==> src/rtl/fifo_drain_ctrl.sv <==
// fifo_drain_ctrl: read-side scheduler for the 4-in/32-out flush FIFO.
// Picks normal reads or flushes and buffers captured words downstream.
module fifo_drain_ctrl #(
  parameter int RD_WIDTH   = 32,
  parameter int FIFO_WORDS = 4,
  parameter int OBUF_DEPTH = 8,
  parameter int TIMEOUT    = 16,
  parameter int CNT_W      = 16
) (
  input  logic                clk,
  input  logic                rst,
  input  logic                fifo_vld_rd_data,
  input  logic                fifo_empty,
  input  logic                fifo_flush_done,
  input  logic [RD_WIDTH-1:0] fifo_rd_data,
  output logic                fifo_rd,
  output logic                fifo_flush_req,
  input  logic                flush_cmd,
  output logic                m_valid,
  input  logic                m_ready,
  output logic [RD_WIDTH-1:0] m_data,
  output logic                m_flush,
  output logic                flush_busy,
  output logic [CNT_W-1:0]    flush_cnt,
  output logic                ovf_err
);

  localparam int CW = $clog2(OBUF_DEPTH + 1);
  localparam int PW = (OBUF_DEPTH > 1) ? $clog2(OBUF_DEPTH) : 1;
  localparam int TW = $clog2(TIMEOUT + 2);

  localparam logic [CW-1:0] DEPTH_C = CW'(OBUF_DEPTH);
  localparam logic [CW-1:0] NEED_C  = CW'(FIFO_WORDS + 1);
  localparam logic [TW-1:0] TMAX_C  = TW'(TIMEOUT);
  localparam logic [PW-1:0] LAST_C  = PW'(OBUF_DEPTH - 1);

  typedef enum logic {RUN, FLUSH} state_e;

  state_e            state_q, state_d;
  logic              pending_q, pending_d;
  logic [TW-1:0]     timer_q, timer_d;
  logic [CNT_W-1:0]  flush_cnt_q, flush_cnt_d;
  logic              ovf_q, ovf_d;
  logic [CW-1:0]     count_q, count_d;
  logic [PW-1:0]     wr_ptr_q, wr_ptr_d;
  logic [PW-1:0]     rd_ptr_q, rd_ptr_d;
  logic [RD_WIDTH:0] mem_q [OBUF_DEPTH];

  logic [CW-1:0] free;
  logic          timeout_hit;
  logic          start_flush;
  logic          rd_req;
  logic          push;
  logic          pop;
  logic          wr_en;

  function automatic logic [PW-1:0] nxt(input logic [PW-1:0] p);
    return (p == LAST_C) ? '0 : p + PW'(1);
  endfunction

  // Read/flush decision from registered occupancy and timer.
  always_comb begin
    free        = DEPTH_C - count_q;
    timeout_hit = (TIMEOUT != 0) && (timer_q == TMAX_C);
    start_flush = (state_q == RUN) && (pending_q || timeout_hit)
                  && !fifo_empty && (free >= NEED_C);
    rd_req      = !rst && (state_q == RUN) && fifo_vld_rd_data
                  && (free != '0) && !start_flush;
    push        = (rd_req || (state_q == FLUSH)) && !fifo_empty;
    pop         = (count_q != '0) && m_ready;
  end

  // Scheduler FSM next state, pending flag, stall timer, flush counter.
  always_comb begin
    state_d     = state_q;
    pending_d   = pending_q;
    timer_d     = timer_q;
    flush_cnt_d = flush_cnt_q;
    unique case (state_q)
      RUN: begin
        if (start_flush) begin
          state_d   = FLUSH;
          pending_d = 1'b0;
        end else if (flush_cmd) begin
          pending_d = 1'b1;
        end else if (pending_q && fifo_empty) begin
          pending_d = 1'b0;
        end
        if (!fifo_empty && !fifo_vld_rd_data) begin
          timer_d = (timer_q == TMAX_C) ? timer_q : timer_q + TW'(1);
        end else begin
          timer_d = '0;
        end
      end
      FLUSH: begin
        timer_d = '0;
        if (fifo_flush_done) begin
          state_d     = RUN;
          flush_cnt_d = flush_cnt_q + CNT_W'(1);
          pending_d   = flush_cmd;
        end
      end
      default: state_d = RUN;
    endcase
  end

  // Output buffer pointers, count and overflow flag.
  always_comb begin
    count_d  = count_q;
    wr_ptr_d = wr_ptr_q;
    rd_ptr_d = rd_ptr_q;
    ovf_d    = ovf_q;
    wr_en    = 1'b0;
    if (push) begin
      if ((count_q != DEPTH_C) || pop) begin
        wr_en    = 1'b1;
        wr_ptr_d = nxt(wr_ptr_q);
      end else begin
        ovf_d = 1'b1;
      end
    end
    if (pop) begin
      rd_ptr_d = nxt(rd_ptr_q);
    end
    unique case ({wr_en, pop})
      2'b10:   count_d = count_q + CW'(1);
      2'b01:   count_d = count_q - CW'(1);
      default: count_d = count_q;
    endcase
  end

  // Control state registers with synchronous reset.
  always_ff @(posedge clk) begin
    if (rst) begin
      state_q     <= RUN;
      pending_q   <= 1'b0;
      timer_q     <= '0;
      flush_cnt_q <= '0;
      ovf_q       <= 1'b0;
      count_q     <= '0;
      wr_ptr_q    <= '0;
      rd_ptr_q    <= '0;
    end else begin
      state_q     <= state_d;
      pending_q   <= pending_d;
      timer_q     <= timer_d;
      flush_cnt_q <= flush_cnt_d;
      ovf_q       <= ovf_d;
      count_q     <= count_d;
      wr_ptr_q    <= wr_ptr_d;
      rd_ptr_q    <= rd_ptr_d;
    end
  end

  // Buffer storage: {flush tag, data}; contents qualified by count.
  always_ff @(posedge clk) begin
    if (wr_en) begin
      mem_q[wr_ptr_q] <= {(state_q == FLUSH), fifo_rd_data};
    end
  end

  assign fifo_rd        = rd_req;
  assign fifo_flush_req = (state_q == FLUSH);
  assign m_valid        = (count_q != '0);
  assign m_data         = m_valid ? mem_q[rd_ptr_q][RD_WIDTH-1:0] : '0;
  assign m_flush        = m_valid & mem_q[rd_ptr_q][RD_WIDTH];
  assign flush_busy     = pending_q | (state_q == FLUSH);
  assign flush_cnt      = flush_cnt_q;
  assign ovf_err        = ovf_q;

endmodule

==> config.mk <==
export PLATFORM = asap7
export DESIGN_NAME = fifo_drain_ctrl
export DESIGN_NICKNAME = d
export VERILOG_FILES = /design/src/rtl/fifo_drain_ctrl.sv
export SDC_FILE = /design/constraint.sdc
export NUM_CORES = 1
export LEC_CHECK = 0
export ABC_CLOCK_PERIOD_IN_PS = 920
export BUFFER_PORTS_ARGS = -buffer_cell BUFx2_ASAP7_75t_R
export CAP_MARGIN = 20
export CORE_MARGIN = 2.5
export CORE_UTILIZATION = 36
export CORNER = TC
export CTS_BUF_LIST = BUFx16f_ASAP7_75t_R
export DETAILED_ROUTE_END_ITERATION = 6
export GPL_ROUTABILITY_DRIVEN = 0
export GPL_TIMING_DRIVEN = 0
export PLACE_DENSITY = 0.62
export REMOVE_ABC_BUFFERS = 1
export SKIP_CTS_REPAIR_TIMING = 1
export SYNTH_ARGS = -nofsm -noshare
export SYNTH_HDL_FRONTEND = slang
export SYNTH_SLANG_ARGS = --single-unit
==> constraint.sdc <==
# times in ps, capacitances in fF
create_clock -name clk -period 920 [get_ports clk]
set_input_delay 46 -clock clk [delete_from_list [all_inputs] [get_ports clk]]
set_output_delay 46 -clock clk [all_outputs]
set_load 0.5 [all_outputs]
Word-level counts from Yosys, hierarchy flattened
Memories as Yosys holds them, arrays and structs flattened. A register that Yosys moved wholly into a read port is not among the register bits. Cells that the tools add are included.

Add/subtract/negate cells: 7. Magnitude comparators: 1. Eq/ne operators: 9. Reduce and logical (&&, ||, !) cells: 25. Shift-type cells: 0. Bitwise gates (word level): 4. Divide/modulo/power cells: 0. Muxes and demuxes: 21. Multiply operators: 0.

Operators by type and width (count): 32-bit two-way mux (1); 16-bit by 1-bit adder with 16-bit output, second input constant (1); 3-bit two-way mux (4); 1-bit logical AND (11); 1-bit two-way mux (10); 5-bit two-way mux (2); 5-bit case mux with 2 select lines (1); 4-bit case mux with 2 select lines (1); 2-bit AND reduction (4); 4-bit nonzero test (2); 3-bit by 1-bit adder with 3-bit output, second input constant (2); 3-bit == test, second input constant (2); 5-bit by 1-bit adder with 5-bit output, second input constant (1); 5-bit == test, second input constant (1); 4-bit by 1-bit adder with 4-bit output, second input constant (1); 4-bit by 3-bit >= comparator with 1-bit output, second input constant (1); 1-bit zero test (4); 4-bit by 3-bit inequality test with 1-bit output, second input constant (1); 4-bit inequality test, second input constant (1); 1-bit case mux with 2 select lines (2); 4-bit by 1-bit subtractor with 4-bit output, second input constant (1); 4-bit subtractor, first input constant (1); 1-bit logical OR (3); 3-bit inequality test, second input constant (1); 7 further kinds (8).

Bits in writable memories: 264. Bits in read-only memories: 0. Logic and storage cells: 76. Output and inout bits: 54. Memories: 1. Latch bits: 0. Register bits after elaboration: 34.

Memory list: mem_q (depth 8, bits a word 33, read ports 1, clocked after memory_dff 1, wr ports 1, line 47) `logic [RD_WIDTH:0] mem_q [OBUF_DEPTH];`.

Longest topological paths before layout
Gate-level depths: netlist of run 1.

Depth in word-level cells: 12. Depth in mapped cells: 12. Gate-level depth less buffers: 10.

Worst setup path after synthesis of run 1
Ideal clock, no wire load.

Kind: register to register. From: reg count_q[2]. To: reg count_q[2]. Clock period less this slack: 364.9 ps. Cell stages (with the launch flop): 12. Slack: 555.1 ps. Path buffers: 1. Data required time: 902.8 ps. Arrival time: 347.7 ps. Cells stage by stage: DFFHQNx1 -> AND3x1 -> AO211x2 -> OR4x1 -> AND4x1 -> BUFx2 -> FAx1 -> INVx1 -> AND3x1 -> AO22x1 -> XNOR2x2 -> AND2x2.

Longest elaborated chain between the ends: 10.

RTL lines: from (decl) (line 44) `logic [CW-1:0] count_q, count_d;`; from (signal assigned) (line 149) `count_q <= count_d;`; 4-bit subtractor (line 63) `free = DEPTH_C - count_q;`; 4-bit by 3-bit >= comparator with 1-bit output (line 66) `&& !fifo_empty && (free >= NEED_C);`; 1-bit logical AND (line 66); 1-bit zero test (line 68) `&& (free != '0) && !start_flush;`; 1-bit logical AND (line 68); 1-bit logical OR (line 69) `push = (rd_req || (state_q == FLUSH)) && !fifo_empty;`; 1-bit logical AND (line 69); 1-bit two-way mux (line 114) `if (push) begin`; 2-bit by 1-bit == test with 1-bit output / 2-bit == test (equally long branches) (line 125) `unique case ({wr_en, pop})`; 4-bit case mux with 2 select lines / 2-bit nonzero test (equally long branches).

Several ways; a longest one is shown, not always the timed one. A chain may end at the register's enable or synchronous reset.

==> summary.txt, run 1 <==
Hold wc startpoint: fifo_rd_data[11]
Drt via density: 7.111
Layout Nets: 1707
Htree depth: 1
Status: finished, final reports clean
Sequential share of power: 0.411
Final setup margin: 421.3 ps
Worst slew pin tran: 180.8 ps
Unrepaired setup endpoints after global routing: no
Worst EP arrival: 453 ps
R2R depth: 10
Post-route cell area: 222.2 um^2
DP HPWL: 2821 um
Pwr dens: 6418 nW/um^2
Top-count cell post-synth: DFFHQNx1
CP Capture Type: output port
Unique cell type count in the Yosys netlist: 27
Reg-to-reg endpoint: mem_q[5][28]
Leak Pwr: 207.2 nW
Final period utilization: 0.5420
Worst-path clk slew: 20 ps
Number of max-cap violations: 0
Mapped Cells: 1614
Worst Hold End: mem_q[3][11]
Dpl ws: 435.4 ps
Total Wirelength: 4076 um
Fmax achieved: 2.005 GHz
Final setup vio count: 0
CP startpoint kind: flop
Relative slew slack: 0.4350
Reg2reg start: fifo_flush_req
Cts bufs inserted: 18
Multi-input logic area: 96.21 um^2
Sw Share: 0.3067
Overall Global Routing Usage: 0.05755
Port bufs: 92
Core area: 547.9 um^2
Violation count after the first detailed-route iteration: 329
DIE WIDTH: 28.65 um
Mapped Area: 201.4 um^2
Final ANT Viol Nets: 0
Maximum vdd ir drop: 2.191 mV
Top cells by count, synth: DFFHQNx1, NOR2x1, AO21x1
Pre-antenna DRT Iters: 4
Comb pwr share: 0.378
Rows: 86
Starting density of the core: 0.3675
# fillers: 2584
Clock network power share: 0.211
WL/cell: 2.203 um
Routed M4 length: 313 um
Syn-to-layout area delta: 10.35%
M3 wire len: 1790 um
Antenna cells: 0
Worst Skew: 5.958 ps
Synthesis-stage register bit count: 301
Die area: 820.9 um^2
M2 wire length: 1830 um
Die extent in y: 28.65 um
Critical path class: flop to output port
Internal power: 0.9887 mW
Vias in the first global route: 12010
Clock Path Buffers: 3
Total clock sinks: 301
Slew Viols, Final: 0
Largest net degree at the start of global routing: 44
Sw power: 0.4375 mW
Worst path required time: 874 ps
Crit path max fanout: 37
DP Area: 214.7 um^2
Syn. warnings: 1
I/O pin total: 93
Final hold slack: 3.839 ps
Remaining global-route overflow: 0
Reg area: 87.83 um^2
CTS tree: done
Share of cells above drive strength 1: 0.2360
Global-route wire length before repair: 6258 um
Final Hold Violating Endpoints: 0
Async SR Flop Fraction: 0
Avg Cell Area, Syn: 0.1248 um^2
Internal reg-to-reg setup slack: 431 ps
Root buffer cell: BUFx16f
Register area share after synthesis: 0.4358
Hold Crit Depth: 2
Fin crit period: 498.7 ps
Final Power: 1.426 mW
Routed via count: 13160
Clock latency on the worst-skew pair: 72 ps
Top post-synthesis cells by area: DFFHQNx1, NOR2x1, AO21x1
DRC: 0
Top cell type's share of synthesized area: 0.4358
Worst hold-check path type: input pin to flop
Main synth FF type: DFFHQNx1
Largest area contributor in the netlist: DFFHQNx1
layer usage:
metal,share of wire,vias to the layer above,GRT usage
M7,0,-,0
M6,0,0,0
M5,0.035,0,0.01321
M4,0.077,73,0.01716
M3,0.44,490,0.1076
M2,0.45,7196,0.1423
M1,-,5397,-
flip-flops by register name, indices dropped and copies added (netlist names), named ones only:
signal          flops
count_q             4
fifo_flush_req      1
flush_cnt          16
mem_q             264
ovf_err             1
pending_q           1
rd_ptr_q            3
timer_q             5
wr_ptr_q            3
stage by stage:
stage,setup TNS [ps],cells,util
2_1_floorplan,-5857,1499,-
3_3_place_gp,-13240,1763,0.3709
3_5_place_dp,0,1818,0.3919
4_1_cts,0,1849,0.4055
5_1_grt,0,1850,0.4056
6_report,0,1850,0.4056
area by class of cell:
class / count / share of cell area
clock buffer: 21 / 0.03031
tap: 172 / 0.02257
sequential: 301 / 0.3952
clock inverter: 10 / 0.003083
timing repair buffer: 148 / 0.08194
inverter: 172 / 0.03398
multi-input combinational: 1026 / 0.4329
worst max path at each step:
stage | startpoint | endpoint | slack (ps) | cells past startpoint
after floorplan | flop | m_data[0] | -177 | 3
after global placement | flop | m_data[12] | -414 | 4
after detailed placement | fifo_flush_req | mem_q[5][28] | 435 | 10
after CTS | flop | m_data[26] | 417 | 7
after global routing | flop | m_data[6] | 401 | 7
final | flop | m_data[6] | 421 | 7
layout by cell type, fill, tap and decap left out, types with 2 or more instances in the layout:
cell type	instances
DFFHQNx1	298
NOR2x1	237
AO21x1	231
NAND2x1	183
INVx1	172
OA211x2	135
BUFx2	93
OR3x1	87
AND3x1	49
OA21x2	43
BUFx16f	25
BUFx10	23
BUFx6f	22
AND2x2	16
XNOR2x2	12
INVx2	6
AND4x1	6
OR4x1	5
OR2x2	5
OR5x1	4
BUFx24	4
AOI21x1	3
INVx3	3
XOR2x2	2
AO22x1	2
OAI21x1	2
DFFHQNx2	2
power by group through the flow:
| stage | combinational (mW) | clock (mW) | sequential (mW) |
|---|---|---|---|
| 6_report | 0.539 | 0.300 | 0.587 |
| 5_1_grt | 0.573 | 0.317 | 0.591 |
| 4_1_cts | 0.548 | 0.306 | 0.588 |
| 3_5_place_dp | 0.545 | 0 | 0.599 |
| 3_3_place_gp | 0.521 | 0 | 0.641 |
| 2_1_floorplan | 0.405 | 0 | 0.630 |
cell families after synthesis:
family          share of synthesized area
compound gates                     0.2057
xor+xnor                          0.01115
fa+ha+maj                        0.001014
buf+inv                           0.08644
flops                              0.4358
simple gates                       0.2599
critical path, stage by stage, from the launching register on:
cell	delay [ps]
DFFHQNx2	105
BUFx12	52
INVx2	47
BUFx16f	46
OA211x2	43
OR3x1	31
AND3x1	21
BUFx2	21
No activity file was read; power rests on OpenSTA's default activity.
==> inputs of run 2 (changes only) <==
- ABC_CLOCK_PERIOD_IN_PS: 920 -> 420
- PLACE_DENSITY: 0.62 -> 0.64
- clock period: 920 -> 420 ps (I/O delays scaled with it)
==> summary.txt, run 2 (synthesis gave the netlist of run 1 again) <==
Internal power: 2.221 mW
Clock network power share: 0.203
Global-route wire length before repair: 6330 um
Die extent in y: 28.65 um
DP HPWL: 2809 um
Most flop-heavy register: mem_q
Worst path required time: 485 ps
Clock Path Buffers: 3
Final Power: 3.211 mW
Critical path class: flop to flop
CP Capture Type: flop
Sequential share of power: 0.396
Largest net degree at the start of global routing: 46
Worst EP arrival: 479 ps
Cell family with most CP delay: simple AND/OR/NAND/NOR gates
Dpl ws: -57.74 ps
Final Util: 0.4229
Layout Nets: 1809
Routed M4 length: 394 um
Crit path max fanout: 14
CP startpoint kind: flop
M2 wire length: 1803 um
DRC: 0
Fin crit period: 414.2 ps
Starting density of the core: 0.3675
Remaining global-route overflow: 0
WL/cell: 2.186 um
Port bufs: 92
Worst Skew: 7.014 ps
Antenna cells: 0
Worst-path clk slew: 17 ps
Core area: 547.9 um^2
Final Hold Violating Endpoints: 1
Overall Global Routing Usage: 0.05814
Vias in the first global route: 12210
Sw Share: 0.3082
Most frequent cells in the layout: DFFHQNx1, NOR2x1, AO21x1, NAND2x1, INVx1
Root buffer cell: BUFx16f
Status: finished, violations left
Rows: 86
Violation count after the first detailed-route iteration: 380
Final setup vio count: 0
Maximum vdd ir drop: 4.524 mV
Cts bufs inserted: 19
Comb pwr share: 0.401
Violated checks: negative hold slack
Total clock sinks: 301
Crit-path max cell delay: 66 ps
Die area: 820.9 um^2
CP cell instances: AND3x2, AO211x2, OR4x1, AO21x2, BUFx3, NOR2x2, BUFx6f, BUFx6f, BUFx10, NOR2x1, AO21x1
Pwr dens: 13860 nW/um^2
Syn-to-layout area delta: 15.07%
Drt via density: 7.087
Share of cells above drive strength 1: 0.2839
Fmax achieved: 2.414 GHz
Total Wirelength: 4265 um
Number of max-cap violations: 0
Worst hold-check path type: input pin to flop
Unrepaired setup endpoints after global routing: yes
Post-route cell area: 231.7 um^2
Max reg flops: 264
I/O pin total: 93
Htree depth: 1
Final setup margin: 5.828 ps
Relative slew slack: 0.4036
Final period utilization: 0.9861
Sw power: 0.9898 mW
CTS tree: done
CP dominant cell by count: BUFx6f
Final hold slack: -0.1497 ps
# fillers: 2501
Clock latency on the worst-skew pair: 73 ps
Routed via count: 13830
Slew Viols, Final: 0
Pre-antenna DRT Iters: 4
M3 wire len: 1961 um
Commonest non-fill, non-tap cell in the layout: DFFHQNx1
Worst slew pin tran: 190.9 ps
Crit-path slowest cell: DFFHQNx1
Final ANT Viol Nets: 0
Leak Pwr: 220.2 nW
DIE WIDTH: 28.65 um
WP buf/inv: 4
DP Area: 214.7 um^2
## run 2: area by class of cell
| type | instances | area (um^2) | share of cell area |
|---|---|---|---|
| Tap cell | 172 | 5.016 | 0.02164 |
| Timing Repair Buffer | 249 | 27.37 | 0.1181 |
| Clock inverter | 11 | 1.035 | 0.004467 |
| Inverter | 172 | 7.596 | 0.03278 |
| Clock buffer | 20 | 6.415 | 0.02768 |
| Sequential cell | 301 | 87.86 | 0.3791 |
| Multi-Input combinational cell | 1026 | 96.45 | 0.4162 |
## run 2: worst paths after layout
kind / start / end / slack, ps / cells after the start
max: count_q[2] / mem_q[7][27] / 6 / 11
min: fifo_rd_data[4] / mem_q[4][4] / -0.1 / 3
max reg2reg: count_q[2] / mem_q[7][27] / 6 / 11
min reg2reg: mem_q[5][18] / mem_q[5][18] / 66 / 2
## run 2: power by group through the flow
stage | registers, mW | clock network, mW | logic (mW)
floorplan | 1.34 | 0 | 0.804
global placement | 1.35 | 0 | 0.925
detailed placement | 1.31 | 0 | 1.20
CTS | 1.28 | 0.659 | 1.21
global route | 1.28 | 0.685 | 1.36
finish | 1.27 | 0.652 | 1.29
## run 2: worst reg2reg max path, stage delays in order (launching register included)
cell,delay (ps)
DFFHQNx1,66
AND3x2,34
AO211x2,28
OR4x1,47
AO21x2,39
BUFx3,31
NOR2x2,27
BUFx6f,30
BUFx6f,26
BUFx10,35
NOR2x1,19
AO21x1,23
## run 2: metal layers
layer / part of all wire / vias up / global-route usage
M7: 0 / - / 0
M4: 0.092 / 79 / 0.01902
M6: 0 / 0 / 0
M2: 0.42 / 7571 / 0.1403
M5: 0.025 / 0 / 0.01273
M1: - / 5600 / -
M3: 0.46 / 577 / 0.1109
## run 2: metrics by stage
stage	setup TNS, ps	hold slack (ps)	std cells
floorplan	-52734	18.14	1499
global placement	-88325	53.24	1763
detailed placement	-3175	53.59	1817
CTS	-4555	-27.63	1848
global route	-20.24	-0.1074	1951
finish	0	-0.1497	1951
==> inputs of run 3 (changes only) <==
- ABC_CLOCK_PERIOD_IN_PS: 420 -> 410
- PLACE_DENSITY: 0.64 -> 0.62
- clock period: 420 -> 410 ps (I/O delays scaled with it)
==> summary.txt, run 3 (synthesis gave the netlist of run 1 again) <==
Status: finished, violations left
Violated checks: negative hold slack, negative setup slack
Post-route cell area: 233.7 um^2
Htree depth: 1
Crit path max fanout: 42
Drt via density: 6.993
DP HPWL: 2821 um
Final setup margin: -3.089 ps
Core area: 547.9 um^2
Routed via count: 13810
Sw power: 1.012 mW
Sequential share of power: 0.393
Remaining global-route overflow: 0
Layout Nets: 1832
Final setup vio count: 2
Worst EP arrival: 393 ps
Die area: 820.9 um^2
WL/cell: 2.159 um
Internal power: 2.298 mW
Clock Path Buffers: 3
DIE WIDTH: 28.65 um
M2 wire length: 1903 um
Slew Viols, Final: 0
Reg area: 87.86 um^2
Relative slew slack: 0.4357
DRC: 0
Unrepaired setup endpoints after global routing: yes
Sw Share: 0.3056
Fmax achieved: 2.421 GHz
I/O pin total: 93
Multi-input logic area: 96.74 um^2
Clock latency on the worst-skew pair: 73 ps
M3 wire len: 1927 um
Overall Global Routing Usage: 0.05755
Port bufs: 92
Starting density of the core: 0.3675
Max reg flops: 264
Commonest non-fill, non-tap cell in the layout: DFFHQNx1
Total Wirelength: 4264 um
Pwr dens: 14170 nW/um^2
Worst Skew: 6.529 ps
DP Area: 214.7 um^2
Vias in the first global route: 12010
Share of cells above drive strength 1: 0.2956
Clock network power share: 0.204
Final Hold Violating Endpoints: 1
Routed M4 length: 327 um
Final ANT Viol Nets: 0
Antenna cells: 0
CP Capture Type: output port
Syn-to-layout area delta: 16.02%
Maximum vdd ir drop: 4.883 mV
Leak Pwr: 224.2 nW
Critical path class: flop to output port
Final hold slack: -0.6531 ps
CTS tree: done
# fillers: 2621
Worst-path clk slew: 18 ps
Worst path required time: 390 ps
Final period utilization: 1.008
Most flop-heavy register: mem_q
Global-route wire length before repair: 6258 um
Total clock sinks: 301
Dpl ws: -74.56 ps
Violation count after the first detailed-route iteration: 327
Setup TNS: -4.290 ps
Most frequent cells in the layout: DFFHQNx1, NOR2x1, AO21x1, NAND2x1
Number of max-cap violations: 0
Layout Cells excl Fill: 1975
CP startpoint kind: flop
Root buffer cell: BUFx16f
Largest net degree at the start of global routing: 44
Comb pwr share: 0.403
Worst hold-check path type: input pin to flop
Die extent in y: 28.65 um
Pre-antenna DRT Iters: 4
Worst slew pin tran: 180.6 ps
Fin crit period: 413.1 ps
Placed Cells: 1818
Cts bufs inserted: 18
Rows: 86
[run 3: path summary, 6_finish.rpt]
| check | from | endpoint | slack [ps] | depth (start not counted) |
|---|---|---|---|---|
| max | flop | m_data[1] | -3 | 7 |
| max reg2reg | count_q[2] | mem_q[7][24] | 0.2 | 11 |
| min reg2reg | mem_q[5][6] | mem_q[5][6] | 65 | 2 |
| min | fifo_rd_data[3] | mem_q[1][3] | -0.7 | 3 |
[run 3: power groups by stage]
stage,logic [mW],clock network [mW],registers (mW)
floorplan,0.821,0,1.38
global placement,0.939,0,1.37
detailed placement,1.22,0,1.34
CTS,1.23,0.687,1.32
global route,1.41,0.712,1.31
finish,1.33,0.676,1.30
[run 3: critical path: stages (launching register included)]
cell	delay, ps
DFFHQNx3	88
BUFx6f	30
BUFx24	28
BUFx24	47
OA211x2	34
OR3x1	30
AND3x1	18
BUFx2	18
[run 3: final cells by class]
cell class,count,area share
Multi-Input combinational cell,1027,0.4140
Timing Repair Buffer,272,0.1242
Clock buffer,21,0.02883
Sequential cell,301,0.3760
Tap cell,172,0.02147
Clock inverter,10,0.002933
Inverter,172,0.03251
[run 3: per-layer routing]
layer,up-vias,global-route usage
M7,-,0
M6,0,0
M5,4,0.01321
M4,76,0.01716
M3,548,0.1076
M2,7535,0.1423
M1,5649,-
[run 3: metrics by stage]
stage / total power, mW / util
floorplan: 2.196 / -
global placement: 2.313 / 0.3709
detailed placement: 2.567 / 0.3919
CTS: 3.234 / 0.4055
global route: 3.432 / 0.4264
finish: 3.310 / 0.4264
